The PDK used here is ASAP7 with modified .lib files: the timing, capacitance and power values were changed, while the .lef, .gds and wire RC files are unchanged. All results below are for the modified .lib, and differ from what the original PDK gives.

===== config.mk =====
export PLATFORM = asap7
export DESIGN_NAME = noc_skid_buffer
export DESIGN_NICKNAME = d
export VERILOG_FILES = /design/src/rtl/noc_skid_buffer_pkg.sv /design/src/rtl/noc_pipe_reg.sv /design/src/rtl/noc_skid_buffer.sv
export SDC_FILE = /design/constraint.sdc
export NUM_CORES = 1
export LEC_CHECK = 0
export ABC_AREA = 1
export BC_NLDM_LIB_FILES = /design/modified/asap7sc7p5t_AO_RVT_FF_nldm_211120.lib /design/modified/asap7sc7p5t_INVBUF_RVT_FF_nldm_220122.lib /design/modified/asap7sc7p5t_OA_RVT_FF_nldm_211120.lib /design/modified/asap7sc7p5t_SIMPLE_RVT_FF_nldm_211120.lib /design/modified/asap7sc7p5t_SEQ_RVT_FF_nldm_220123.lib
export BUFFER_PORTS_ARGS = -buffer_cell BUFx3_ASAP7_75t_R
export CAP_MARGIN = 30
export CELL_PAD_IN_SITES_DETAIL_PLACEMENT = 1
export CELL_PAD_IN_SITES_GLOBAL_PLACEMENT = 2
export CORE_MARGIN = 1.2
export CORE_UTILIZATION = 30
export CORNER = BC
export CTS_BUF_LIST = BUFx16f_ASAP7_75t_R
export DETAILED_ROUTE_END_ITERATION = 12
export PLACE_DENSITY_LB_ADDON = 0.1
export SLEW_MARGIN = 20
export SYNTH_ARGS = -nofsm -noshare
export SYNTH_HDL_FRONTEND = slang
export SYNTH_SLANG_ARGS = --single-unit

===== constraint.sdc =====
# times in ps, capacitances in fF
create_clock -name clk -period 148 [get_ports clk]
set_input_delay 29.6 -clock clk [delete_from_list [all_inputs] [get_ports clk]]
set_output_delay 29.6 -clock clk [all_outputs]
set_load 2 [all_outputs]

===== src/rtl/noc_skid_buffer_pkg.sv =====
// Shared link-stage constants: flit width and the occupancy encoding
// (EMPTY/BUSY/FULL) reused by other NoC link stages.
package noc_skid_buffer_pkg;

    localparam int FLIT_W = 64;

    // Encoding equals the number of held entries, so occupancy is the state itself.
    typedef enum logic [1:0] {
        OCC_EMPTY = 2'd0,
        OCC_BUSY  = 2'd1,
        OCC_FULL  = 2'd2
    } occ_e;

endpackage


===== src/rtl/noc_pipe_reg.sv =====
// DATA_W-wide enable-gated register with synchronous active-low clear.
module noc_pipe_reg #(
    parameter int DATA_W = 64
) (
    input  logic              clk,
    input  logic              rst_n,
    input  logic              en,
    input  logic [DATA_W-1:0] d,
    output logic [DATA_W-1:0] q
);

    always_ff @(posedge clk) begin
        if (!rst_n)  q <= '0;
        else if (en) q <= d;
    end

endmodule


===== src/rtl/noc_skid_buffer.sv =====
// Two-entry valid/ready skid buffer: registered in_ready, registered data path,
// full throughput, plus a saturating stall counter for link back-pressure debug.
module noc_skid_buffer
    import noc_skid_buffer_pkg::*;
#(
    parameter int DATA_W = FLIT_W,
    parameter int CNT_W  = 16
) (
    input  logic              clk,
    input  logic              rst_n,
    input  logic              in_valid,
    output logic              in_ready,
    input  logic [DATA_W-1:0] in_data,
    output logic              out_valid,
    input  logic              out_ready,
    output logic [DATA_W-1:0] out_data,
    output logic [1:0]        occupancy,
    output logic [CNT_W-1:0]  stall_cnt,
    input  logic              stall_cnt_clr
);

    occ_e              state, state_nxt;
    logic              acc, pop;
    logic              main_en, skid_en, main_sel_skid;
    logic [DATA_W-1:0] main_d, skid_q;

    assign acc = in_valid && in_ready;
    assign pop = out_valid && out_ready;

    always_ff @(posedge clk) begin
        if (!rst_n) state <= OCC_EMPTY;
        else        state <= state_nxt;
    end

    always_comb begin
        state_nxt     = state;
        main_en       = 1'b0;
        skid_en       = 1'b0;
        main_sel_skid = 1'b0;
        case (state)
            OCC_EMPTY: begin
                if (acc) begin
                    main_en   = 1'b1;
                    state_nxt = OCC_BUSY;
                end
            end
            OCC_BUSY: begin
                if (acc && pop) begin
                    main_en = 1'b1;
                end else if (acc) begin
                    skid_en   = 1'b1;
                    state_nxt = OCC_FULL;
                end else if (pop) begin
                    state_nxt = OCC_EMPTY;
                end
            end
            OCC_FULL: begin
                if (pop) begin
                    main_en       = 1'b1;
                    main_sel_skid = 1'b1;
                    state_nxt     = OCC_BUSY;
                end
            end
            default: state_nxt = OCC_EMPTY;
        endcase
    end

    assign main_d = main_sel_skid ? skid_q : in_data;

    noc_pipe_reg #(.DATA_W(DATA_W)) u_main (
        .clk   (clk),
        .rst_n (rst_n),
        .en    (main_en),
        .d     (main_d),
        .q     (out_data)
    );

    noc_pipe_reg #(.DATA_W(DATA_W)) u_skid (
        .clk   (clk),
        .rst_n (rst_n),
        .en    (skid_en),
        .d     (in_data),
        .q     (skid_q)
    );

    // Looks at next state only, so out_ready never reaches in_ready combinationally.
    always_ff @(posedge clk) begin
        if (!rst_n) in_ready <= 1'b0;
        else        in_ready <= (state_nxt != OCC_FULL);
    end

    assign out_valid = (state != OCC_EMPTY);
    assign occupancy = state;

    always_ff @(posedge clk) begin
        if (!rst_n)                                              stall_cnt <= '0;
        else if (stall_cnt_clr)                                  stall_cnt <= '0;
        else if (out_valid && !out_ready && (stall_cnt != '1))   stall_cnt <= stall_cnt + 1'b1;
    end

endmodule


===== asap7_excerpts/config.mk =====
# Excerpt of asap7/config.mk
# A value set with ?= is a default, which the design's own settings replace.
export DONT_USE_CELLS          = *x1p*_ASAP7* *xp*_ASAP7*
export DONT_USE_CELLS          += SDF* ICG*
export IO_PLACER_H             ?= M4
export IO_PLACER_V             ?= M5
export MIN_ROUTING_LAYER       ?= M2
export MIN_CLK_ROUTING_LAYER   ?= M4
export MAX_ROUTING_LAYER       ?= M7

===== asap7_excerpts/tech.lef =====
# Excerpt of asap7/lef/asap7_tech_1x_201209.lef
LAYER M1
  TYPE ROUTING ;
  DIRECTION VERTICAL ;
  PITCH 0.036 ;
  WIDTH 0.018 ;
END M1
LAYER M2
  TYPE ROUTING ;
  DIRECTION HORIZONTAL ;
  WIDTH 0.018 ;
  PITCH 0.045 0.036 ;
END M2
LAYER M3
  TYPE ROUTING ;
  DIRECTION VERTICAL ;
  PITCH 0.036 ;
  WIDTH 0.018 ;
END M3
LAYER M4
  TYPE ROUTING ;
  DIRECTION HORIZONTAL ;
  PITCH 0.048 ;
  WIDTH 0.024 ;
END M4
LAYER M5
  TYPE ROUTING ;
  DIRECTION VERTICAL ;
  PITCH 0.048 ;
  WIDTH 0.024 ;
END M5
LAYER M6
  TYPE ROUTING ;
  DIRECTION HORIZONTAL ;
  PITCH 0.064 ;
  WIDTH 0.032 ;
END M6
LAYER M7
  TYPE ROUTING ;
  DIRECTION VERTICAL ;
  PITCH 0.064 ;
  WIDTH 0.032 ;
  TYPE ROUTING ;
  DIRECTION VERTICAL ;
END M7
# Excerpt of asap7/lef/asap7sc7p5t_28_R_1x_220121a.lef
SITE asap7sc7p5t
  CLASS CORE ;
  SIZE 0.054 BY 0.270 ;
END asap7sc7p5t

===== asap7_excerpts/setRC.tcl =====
# Excerpt of asap7/setRC.tcl
# kohm/um and fF/um, for estimates until the routed wires are extracted.
set_layer_rc -layer M2 -resistance 4.62311E-02 -capacitance 1.84542E-01
set_layer_rc -layer M3 -resistance 3.63251E-02 -capacitance 1.53955E-01
set_layer_rc -layer M4 -resistance 2.03083E-02 -capacitance 1.89434E-01
set_layer_rc -layer M5 -resistance 1.93005E-02 -capacitance 1.71593E-01
set_layer_rc -layer M6 -resistance 1.18619E-02 -capacitance 1.76146E-01
set_layer_rc -layer M7 -resistance 1.25311E-02 -capacitance 1.47030E-01
set_wire_rc -signal -resistance 3.23151E-02 -capacitance 1.73323E-01
set_wire_rc -clock -resistance 5.13971E-02 -capacitance 1.44549E-01

===== asap7_excerpts/modified/cells.lib =====
/* modified .lib: these are not the original PDK's values */
/* An excerpt, not the whole library; the values are the modified ones that the flow read. It holds,
   for a selection of cell families, the type with the most total area after synthesis. It also
   covers part of the worst setup path after layout. Delay tables are given for some arcs of that
   path, cut to the rows and columns near its slews and loads. Further tables are examples, with
   their first few index points only. All files have the units and conditions of the first.
   Everything else is left out. */
/* /design/modified/asap7sc7p5t_AO_RVT_FF_nldm_211120.lib (modified) */
library (asap7sc7p5t_AO_RVT_FF_nldm_211120) {
  delay_model : table_lookup;
  capacitive_load_unit (1,ff);
  leakage_power_unit : "1pW";
  time_unit : "1ps";
  voltage_unit : "1V";
  nom_voltage : 0.77;
  lu_table_template (delay_template_7x7_x1) {
    variable_1 : input_net_transition;
    variable_2 : total_output_net_capacitance;
  }
  power_lut_template (power_template_7x7_x1) {
    variable_1 : input_transition_time;
    variable_2 : total_output_net_capacitance;
  }
  cell (AO21x1_ASAP7_75t_R) {
    area : 0.08748;
    leakage_power () {
      value : 78.7345;
    }
    pin (Y) {
      direction : output;
      function : "(A1 * A2) + (B)";
      max_capacitance : 46.08;
      timing () {
        related_pin : "A1";
        timing_sense : positive_unate;
        timing_type : combinational;
        cell_fall (delay_template_7x7_x1) {
          index_1 ("5, 10, 20");
          index_2 ("0.72, 1.44, 2.88, 5.76");
          values ( \
            "12.974, 14.9614, 18.4039, 24.7046", \
            "14.3321, 16.3184, 19.7654, 26.0706", \
            "16.9496, 18.9521, 22.4056, 28.7158" \
          );
        }
      }
      internal_power () {
        related_pin : "B";
        when : "(!A1 * !A2)";
        rise_power (power_template_7x7_x1) {
          index_1 ("5, 10");
          index_2 ("0.72, 1.44");
          values ( \
            "0.117089, 0.122598", \
            "0.111467, 0.116" \
          );
        }
      }
    }
    pin (A1) {
      direction : input;
      capacitance : 0.514607;
    }
    pin (A2) {
      direction : input;
      capacitance : 0.526364;
    }
    pin (B) {
      direction : input;
      capacitance : 0.526604;
    }
  }
}
/* /design/modified/asap7sc7p5t_INVBUF_RVT_FF_nldm_220122.lib (modified) */
library (asap7sc7p5t_INVBUF_RVT_FF_nldm_211120) {
  lu_table_template (delay_template_7x7_x1) {
    variable_1 : input_net_transition;
    variable_2 : total_output_net_capacitance;
  }
  cell (BUFx12f_ASAP7_75t_R) {
    area : 0.26244;
    pin (Y) {
      direction : output;
      function : "A";
      max_capacitance : 368.64;
      timing () {
        related_pin : "A";
        timing_sense : positive_unate;
        timing_type : combinational;
        cell_fall (delay_template_7x7_x1) {
          index_1 ("5, 10, 20");
          index_2 ("5.76, 11.52, 23.04");
          values ( \
            "10.7818, 12.319, 14.8839", \
            "12.1922, 13.7306, 16.3149", \
            "14.8409, 16.3912, 18.9908" \
          );
        }
      }
    }
    pin (A) {
      direction : input;
      capacitance : 2.02936;
    }
  }
  cell (BUFx2_ASAP7_75t_R) {
    area : 0.0729;
    leakage_power () {
      value : 126.989;
    }
    pin (Y) {
      direction : output;
      function : "A";
      max_capacitance : 92.16;
    }
    pin (A) {
      direction : input;
      capacitance : 0.450093;
    }
  }
  cell (INVx1_ASAP7_75t_R) {
    area : 0.04374;
    leakage_power () {
      value : 29.3546;
    }
    pin (Y) {
      direction : output;
      function : "!A";
      max_capacitance : 46.08;
    }
    pin (A) {
      direction : input;
      capacitance : 0.526461;
    }
  }
  cell (INVx3_ASAP7_75t_R) {
    area : 0.0729;
    pin (Y) {
      direction : output;
      function : "!A";
      max_capacitance : 92.16;
      timing () {
        related_pin : "A";
        timing_sense : negative_unate;
        timing_type : combinational;
        cell_fall (delay_template_7x7_x1) {
          index_1 ("20, 40");
          index_2 ("2.88, 5.76, 11.52, 23.04");
          values ( \
            "5.43644, 7.6358, 11.0301, 16.9304", \
            "6.84856, 9.80945, 14.3325, 21.2393" \
          );
        }
      }
    }
    pin (A) {
      direction : input;
      capacitance : 1.50878;
    }
  }
}
/* /design/modified/asap7sc7p5t_OA_RVT_FF_nldm_211120.lib (modified) */
library (asap7sc7p5t_OA_RVT_FF_nldm_211120) {
  lu_table_template (delay_template_7x7_x1) {
    variable_1 : input_net_transition;
    variable_2 : total_output_net_capacitance;
  }
  cell (OAI21x1_ASAP7_75t_R) {
    area : 0.11664;
    leakage_power () {
      value : 93.4061;
    }
    pin (Y) {
      direction : output;
      function : "(!A1 * !A2) + (!B)";
      max_capacitance : 46.08;
      timing () {
        related_pin : "A1";
        timing_sense : negative_unate;
        timing_type : combinational;
        cell_rise (delay_template_7x7_x1) {
          index_1 ("10, 20, 40");
          index_2 ("2.88, 5.76");
          values ( \
            "13.113, 19.6249", \
            "15.9822, 22.5472", \
            "20.6519, 28.3296" \
          );
        }
      }
    }
    pin (A1) {
      direction : input;
      capacitance : 1.04094;
    }
    pin (A2) {
      direction : input;
      capacitance : 0.906293;
    }
    pin (B) {
      direction : input;
      capacitance : 1.15827;
    }
  }
}
/* /design/modified/asap7sc7p5t_SIMPLE_RVT_FF_nldm_211120.lib (modified) */
library (asap7sc7p5t_SIMPLE_RVT_FF_nldm_250407) {
  lu_table_template (delay_template_7x7) {
    variable_1 : input_net_transition;
    variable_2 : total_output_net_capacitance;
  }
  power_lut_template (power_template_7x7) {
    variable_1 : input_transition_time;
    variable_2 : total_output_net_capacitance;
  }
  cell (AND2x2_ASAP7_75t_R) {
    area : 0.08748;
    cell_leakage_power : 132.515;
    leakage_power () {
      value : 132.515;
    }
    pin (Y) {
      direction : output;
      function : "(A * B)";
      max_capacitance : 92.16;
      timing () {
        related_pin : "A";
        timing_sense : positive_unate;
        timing_type : combinational;
        cell_rise (delay_template_7x7) {
          index_1 ("5, 10");
          index_2 ("1.44, 2.88, 5.76");
          values ( \
            "10.7017, 12.5341, 15.6951", \
            "11.416, 13.2467, 16.4035" \
          );
        }
      }
    }
    pin (A) {
      direction : input;
      capacitance : 0.542906;
    }
    pin (B) {
      direction : input;
      capacitance : 0.553931;
    }
  }
  cell (NAND2x1_ASAP7_75t_R) {
    area : 0.08748;
    cell_leakage_power : 70.1019;
    leakage_power () {
      value : 70.1019;
    }
    pin (Y) {
      direction : output;
      function : "(!A) + (!B)";
      max_capacitance : 46.08;
      timing () {
        related_pin : "A";
        timing_sense : negative_unate;
        timing_type : combinational;
        cell_rise (delay_template_7x7) {
          index_1 ("5, 10");
          index_2 ("0.72, 1.44");
          values ( \
            "5.50601, 6.92761", \
            "6.66973, 8.09982" \
          );
        }
      }
    }
    pin (A) {
      direction : input;
      capacitance : 1.24083;
    }
    pin (B) {
      direction : input;
      capacitance : 1.24263;
    }
  }
  cell (NOR2x1_ASAP7_75t_R) {
    area : 0.08748;
    cell_leakage_power : 45.8729;
    leakage_power () {
      value : 45.8729;
    }
    pin (Y) {
      direction : output;
      function : "(!A * !B)";
      max_capacitance : 46.08;
      internal_power () {
        related_pin : "B";
        rise_power (power_template_7x7) {
          index_1 ("5, 10");
          index_2 ("0.72, 1.44");
          values ( \
            "0.641055, 0.65587", \
            "0.624583, 0.636869" \
          );
        }
      }
    }
    pin (A) {
      direction : input;
      capacitance : 0.882446;
    }
    pin (B) {
      direction : input;
      capacitance : 0.894394;
    }
  }
  cell (NOR2x2_ASAP7_75t_R) {
    area : 0.1458;
    pin (Y) {
      direction : output;
      function : "(!A * !B)";
      max_capacitance : 92.16;
      timing () {
        related_pin : "B";
        timing_sense : negative_unate;
        timing_type : combinational;
        cell_rise (delay_template_7x7) {
          index_1 ("5, 10, 20, 40");
          index_2 ("1.44, 2.88");
          values ( \
            "6.76008, 8.95716", \
            "8.30319, 10.6333", \
            "10.2758, 13.3623", \
            "12.923, 16.9239" \
          );
        }
      }
    }
    pin (A) {
      direction : input;
      capacitance : 1.70773;
    }
    pin (B) {
      direction : input;
      capacitance : 1.80353;
    }
  }
  cell (OR2x2_ASAP7_75t_R) {
    area : 0.08748;
    cell_leakage_power : 174.082;
    leakage_power () {
      value : 174.082;
    }
    pin (Y) {
      direction : output;
      function : "(A) + (B)";
      max_capacitance : 92.16;
    }
    pin (A) {
      direction : input;
      capacitance : 0.643013;
    }
    pin (B) {
      direction : input;
      capacitance : 0.640687;
    }
  }
  cell (OR3x1_ASAP7_75t_R) {
    area : 0.08748;
    pin (Y) {
      direction : output;
      function : "(A) + (B) + (C)";
      max_capacitance : 46.08;
      timing () {
        related_pin : "B";
        timing_sense : positive_unate;
        timing_type : combinational;
        cell_fall (delay_template_7x7) {
          index_1 ("5, 10");
          index_2 ("1.44, 2.88");
          values ( \
            "19.6033, 23.4357", \
            "20.5493, 24.3771" \
          );
        }
      }
    }
    pin (A) {
      direction : input;
      capacitance : 0.732138;
    }
    pin (B) {
      direction : input;
      capacitance : 0.686769;
    }
    pin (C) {
      direction : input;
      capacitance : 0.72382;
    }
  }
  cell (XOR2x2_ASAP7_75t_R) {
    area : 0.16038;
    cell_leakage_power : 184.532;
    leakage_power () {
      value : 184.532;
    }
    pin (Y) {
      direction : output;
      function : "(A * !B) + (!A * B)";
      max_capacitance : 92.16;
      timing () {
        related_pin : "A";
        timing_sense : non_unate;
        timing_type : combinational;
        cell_rise (delay_template_7x7) {
          index_1 ("5, 10, 20");
          index_2 ("1.44, 2.88");
          values ( \
            "15.7255, 17.4855", \
            "16.7244, 18.4872", \
            "18.4616, 20.2259" \
          );
        }
      }
    }
    pin (A) {
      direction : input;
      capacitance : 0.846452;
    }
    pin (B) {
      direction : input;
      capacitance : 0.919479;
    }
  }
}
/* /design/modified/asap7sc7p5t_SEQ_RVT_FF_nldm_220123.lib (modified) */
library (asap7sc7p5t_SEQ_RVT_FF_nldm_220123) {
  lu_table_template (delay_template_7x7) {
    variable_1 : input_net_transition;
    variable_2 : total_output_net_capacitance;
  }
  power_lut_template (passive_power_template_7x1) {
    variable_1 : input_transition_time;
  }
  cell (DFFHQNx1_ASAP7_75t_R) {
    area : 0.2916;
    leakage_power () {
      value : 198.921;
    }
    pin (QN) {
      direction : output;
      function : "IQN";
      max_capacitance : 46.08;
    }
    pin (CLK) {
      direction : input;
      capacitance : 0.53767;
      internal_power () {
        when : "(!D * !QN)";
        fall_power (passive_power_template_7x1) {
          index_1 ("5, 10, 20");
          values ( \
            "0.744537, 0.738527, 0.733178" \
          );
        }
      }
    }
    pin (D) {
      direction : input;
      capacitance : 0.639991;
    }
    ff (IQN,IQNN) {
      clocked_on : "CLK";
      next_state : "!D";
    }
  }
  cell (DFFHQNx2_ASAP7_75t_R) {
    area : 0.30618;
    pin (QN) {
      direction : output;
      function : "IQN";
      max_capacitance : 92.16;
      timing () {
        related_pin : "CLK";
        timing_sense : non_unate;
        timing_type : rising_edge;
        cell_rise (delay_template_7x7) {
          index_1 ("5, 10");
          index_2 ("1.44, 2.88");
          values ( \
            "46.8527, 51.4399", \
            "48.7173, 53.3016" \
          );
        }
      }
    }
    pin (CLK) {
      direction : input;
      capacitance : 0.537618;
    }
    pin (D) {
      direction : input;
      capacitance : 0.6402;
    }
    ff (IQN,IQNN) {
      clocked_on : "CLK";
      next_state : "!D";
    }
  }
}

The following results are with the modified .lib, not the original.
# Yosys cells after proc, flatten, opt, wreduce, memory -nomap -nowiden
# Index checks and enable logic that the tools add are counted.
# word_totals
memories,0
out_inout_bits,84
in_bits,69
reg_bits,147
ram_bits,0
romBits,0
latchBits,0
# op_classes
bitwise,1
add_sub_neg,1
n_reduce_logical,9
order_cmp,0
eq_ne,4
div_mod_pow,0
shifts,0
n_mul,0
mux,14
# op_table
cell,n
two-way mux 64 bit,1
adder 16 x 1 -> 16 bit (second input constant),1
!= test 16 bit (second input constant),1
two-way mux 2 bit,5
two-way mux 1 bit,6
one-hot mux 2 bit (3 select lines),1
logical AND 1 bit,5
one-hot mux 1 bit (3 select lines),1
== test 2 x 1 -> 1 bit (second input constant),1
== test 2 bit (second input constant),1
zero test 2 bit,1
!= test 2 bit (second input constant),1
nonzero test 2 bit,1
OR reduction 2 bit,1
zero test 1 bit,1
inverter 1 bit,1

# Depth between registers and ports, before layout
# logic_depth
depth_word,7
ltp_mapped,9

# Modules after synthesis
# Synthesis repeated with hierarchy kept, for this count alone.
# unflattened
cells_unflattened,987
area_unflattened_um2,117.063
# modules_own_cells
mod,cells_per_inst,n_inst,area_each_um2
noc_pipe_reg,341,2,43.288
noc_skid_buffer,305,1,30.487

# Least setup slack after synthesis
# OpenSTA, ideal clock, no wires.
# synth_path
path_type,reg-to-reg
startpoint,register state[1] (netlist: occupancy[1])
endpoint,register u_main.q[18]
n_path_buf,2
stages_incl_launch_ff,9
synth_period_minus_slack_ps,168.0
arrival_time_ps,149.9
t_required_ps,129.9
path_slack_ps,-20.0
setup_time_ps,18.1
cell_sequence,DFFHQNx1 > INVx4 > OR3x1 > OAI21x1 > INVx2 > BUFx12f > BUFx6f > AO21x1 > NOR2x2
# synth_via
elab_chain_cells,5
# synth_lines
item,line_no,rtl
start: declaration,noc_skid_buffer.sv:22,"occ_e state, state_nxt;"
start signal: assignment,noc_skid_buffer.sv:32,else state <= state_nxt;
nonzero test 2 bit,noc_skid_buffer.sv:92,assign out_valid = (state != OCC_EMPTY);
logical AND 1 bit,noc_skid_buffer.sv:28,assign pop = out_valid && out_ready;
logical AND 1 bit or two-way mux 1 bit (tied branches),"noc_skid_buffer.sv:48, noc_skid_buffer.sv:58",
"two-way mux 1 bit, on equally long branches","noc_skid_buffer.sv:48, noc_skid_buffer.sv:40",
one-hot mux 1 bit (3 select lines) or two-way mux 64 bit (tied branches),"noc_skid_buffer.sv:40, noc_skid_buffer.sv:68",
end signal: assignment,noc_pipe_reg.sv:13,if (!rst_n) q <= '0;
end signal: assignment,noc_pipe_reg.sv:14,else if (en) q <= d;
end: declaration,noc_pipe_reg.sv:9,output logic [DATA_W-1:0] q
# Several ways; a longest one is shown, not always the timed one.
# A chain may end at the register's enable or synchronous reset.

# Worst setup path in the final report
# layout_path
startpoint,register state[1] (netlist: occupancy[1])
endpoint,register u_main.q[59]
# Same word-level chain as after synthesis.

# The excerpt's cells in the synthesized netlist
# synth_cells_by_type
cell_type,n,area_um2
DFFHQNx1,147,42.865
NOR2x1,153,13.384
AO21x1,131,11.460
NOR2x2,64,9.331
OAI21x1,74,8.631
INVx1,97,4.243
NAND2x1,34,2.974
BUFx2,29,2.114
XOR2x2,5,0.802
AND2x2,9,0.787
BUFx12f,2,0.525
OR2x2,1,0.087
OR3x1,1,0.087
types not in the excerpt (12),132,15.382
all cells,879,112.674

# Cell delays on the worst setup path of the routed design
# Loads are pin plus wire capacitance. Wire resistance can move a delay away from a plain table lookup.
# layout_path_start
path_type,reg-to-reg
launch_clock_arrival_ps,36.9
# layout_arcs
cell_type,arc,edges,wire_delay_in_ps,in_slew_ps,output_load_fF,arc_delay_ps,t_out_ps
DFFHQNx2,CLK->QN,rise->rise,0.0,8.0,2.74,52.0,89.0
INVx4,A->Y,rise->fall,0.2,23.4,4.84,5.9,95.1
OR3x1,B->Y,fall->fall,0.3,8.6,1.69,20.9,116.3
OAI21x1,A1->Y,fall->rise,0.1,12.3,3.12,14.2,130.6
INVx3,A->Y,rise->fall,0.2,21.6,10.32,9.8,140.6
BUFx6f,A->Y,fall->fall,0.5,16.0,3.57,13.5,154.6
BUFx12f,A->Y,fall->fall,0.7,6.5,4.88,10.7,165.9
AO21x1,A1->Y,fall->fall,1.2,6.6,1.88,16.4,183.5
NOR2x2,B->Y,fall->rise,0.1,12.2,0.74,7.5,191.2
# layout_capture
arrival_time_ps,191.3
t_required_ps,173.2
path_slack_ps,-18.1

The following results are with the modified .lib, not the original.
==> results.json <==
{
  "fin_util_pct": 43.0,
  "die_area_um2": 474,
  "finalWirelength_mm": 2.73,
  "netlist_area_um2": 113,
  "worstHoldPathCells": 4,
  "p_per_area_nw_per_um2": 26900,
  "crit_start": "occupancy[1]$_SDFF_PN0_",
  "hold_class": "input port to flip-flop",
  "synth_area_leaders": "DFFHQNx1, NOR2x1, AO21x1",
  "worstPathArrival_ps": 191,
  "grt_max_degree": 36,
  "stdcell_count": 1381,
  "cts_buffers": 17,
  "vias_per_cell": 5.96,
  "clock_latency_ps": 39,
  "yosysTopAreaCell": "DFFHQNx1",
  "endpoint_kind": "flip-flop",
  "ant_nets": 0,
  "worst-path-buf-inv": 4,
  "drive_gt1_share_pct": 44.4,
  "max-cap-violations": 0,
  "stdcell_area_um2": 159,
  "crit_fanout": 7,
  "synth-seq-area-share_pct": 38.0,
  "layout_common_cells": "BUFx3, DFFHQNx1, NOR2x1, AO21x1, AOI21x1",
  "ff2ff_path_depth": 8,
  "synthDistinctLibCells": 25,
  "fp.coreArea_um2": 371,
  "slew_headroom_pct": 87.8,
  "min_period_over_period_pct": 112,
  "port_buffers": 152,
  "first_pass_iters": 3,
  "worstPathRequired_ps": 173,
  "num_antenna_cells": 0,
  "grt-ovfl-total": 0,
  "synth_fp_nets": 948,
  "m3_length_mm": 1.25,
  "r2r_start": "occupancy[1]$_SDFF_PN0_",
  "rsz0062_at_grt": "yes",
  "grt_pass1_vias": 8347,
  "layout.nets": 1295,
  "avgSynthCellArea_um2": 0.128,
  "io-pin-count": 153,
  "drc": 0,
  "r2r_slack_ps": -18,
  "synthToLayoutAreaGrowth_pct": 41.4,
  "synth_top_area_share_pct": 38.0,
  "status": "finished, violations left",
  "grtUsageTotal_pct": 7.10,
  "violations": "setup timing",
  "htree_levels": 4,
  "hold_start": "in_data[37]",
  "start_util_pct": 30.4,
  "leakagePower_nw": 144,
  "crit_slowest_cell": "DFFHQNx2",
  "num_vias": 8225,
  "worstMarginPinSlew_ps": 38.9,
  "dp_hpwl_mm": 1.90,
  "drt_iter0_drc": 127,
  "layout_commonest_cell": "BUFx3",
  "path_cells": "INVx4 > OR3x1 > OAI21x1 > INVx3 > BUFx6f > BUFx12f > AO21x1 > NOR2x2",
  "path_clk_slew_ps": 9,
  "reg2reg_to": "u_main.q[59]$_SDFFE_PN0P_",
  "yosysWarnings": 1,
  "setup_tns_ps": -1321,
  "period_minus_slack_ps": 166,
  "ys_ff_latch": 147,
  "wl_per_cell_um": 1.98,
  "dr_wl_m4_um": 147,
  "peakVddDrop_mv": 10.9,
  "cpLargestDelayFamily": "flip-flops",
  "wl_m2_mm": 1.24,
  "cts_buffer_depth": 2,
  "place_area_um2": 135,
  "finalClockSkew_ps": 3.99,
  "grt_pass1_wl_mm": 4.30,
  "max_stage_delay_ps": 52,
  "rows": 71,
  "cts_root_buf": "BUFx16f",
  "fin_ws_ps": -18.1,
  "die_w_um": 21.8,
  "clock.fmax_mhz": 6020,
  "hold_viol_final": 0,
  "place.gp.congestion": 0.524,
  "setup_viol": 150,
  "crit_path_start_kind": "flip-flop",
  "cts_sinks": 147,
  "dp_cells": 1216,
  "drv_slew": 0,
  "synth_cells": 879,
  "tritoncts": "done",
  "crit_type": "flip-flop to flip-flop",
  "die_height_um": 21.8,
  "hold-path-endpoint": "u_skid.q[37]$_SDFFE_PN0P_"
}
worst max-delay path by stage:
stage | cells after the start | endpoint | slack [ps]
finish | 8 | u_main.q[59]$_SDFFE_PN0P_ | -18
global route | 7 | u_main.q[17]$_SDFFE_PN0P_ | -22
CTS | 7 | u_main.q[33]$_SDFFE_PN0P_ | -14
floorplan | 8 | u_main.q[18]$_SDFFE_PN0P_ | -17
detailed placement | 7 | u_main.q[30]$_SDFFE_PN0P_ | -21
global placement | 8 | u_main.q[5]$_SDFFE_PN0P_ | -20
stage by stage:
stage / setup WS (ps) / total power, mW / hold slack, ps
5_1_grt: -22.3 / 4.41 / 7.43
3_3_place_gp: -20.4 / 2.35 / 39.6
6_report: -18.1 / 4.29 / 8.01
3_5_place_dp: -21.0 / 2.35 / 39.8
4_1_cts: -14.0 / 4.30 / 4.32
2_1_floorplan: -16.7 / 2.15 / 28.8
synthesized netlist by cell type (all sizes together):
master,count
AND4,2
AND2,9
AND3,4
NOR2,217
NAND3,3
INV,100
BUF,64
NAND2,35
OA21,1
OAI21,74
AO21,131
OR3,1
AOI21,85
DFFHQN,147
XOR2,5
OR2,1
state kept, by name, indices dropped and copies added, names as in the netlist:
register	flops
u_main.q	64
u_skid.q	64
stall_cnt	16
occupancy	2
in_ready	1
timing repair:
item                                    in CTS  in global routing
gates cloned                                15                  4
hold buffers                                65                  0
setup buffers                               31                 19
endpoints found under the setup margin     162                162
resized for setup                          109                 33
pin swaps                                   68                 20
endpoints found under the hold margin       64                  0
layout make-up:
type / count / area (um2)
fill: 2354 / 211
multi-input combinational: 571 / 60.7
sequential: 147 / 42.9
timing repair buffer: 388 / 39.1
clock buffer: 21 / 6.74
inverter: 100 / 4.83
tap: 142 / 4.14
clock inverter: 11 / 0.948
timing repair inverter: 1 / 0.0583
kinds of logic (layout without fill, tap and decap cells):
family	Yosys count	in the layout	synth area share (%)
flip-flops	147	147	38.0
AO/OA/AOI/OAI	291	291	26.7
buffers and inverters	164	521	9.70
AND/OR/NAND/NOR	272	275	24.8
XOR/XNOR	5	5	0.712
layer usage:
layer,track usage [%],share of wire (%)
M2,16.5,45
M3,13.4,46
M4,2.49,5.4
M5,2.33,3.4
M6,0,0
M7,0,0
where the power goes:
part	leakage [nW]	switching [mW]	internal, mW
registers	31.8	0.0386	1.65
clock network	10.4	0.678	1.19
logic	102	0.355	0.369
worst reg2reg max path, delay by kind of cell (launching register included):
family,cells,stage delay [ps]
AND/OR/NAND/NOR,2,29
AO/OA/AOI/OAI,2,32
buffers and inverters,4,41
flip-flops,1,52
No activity file was read; power rests on OpenSTA's default activity.
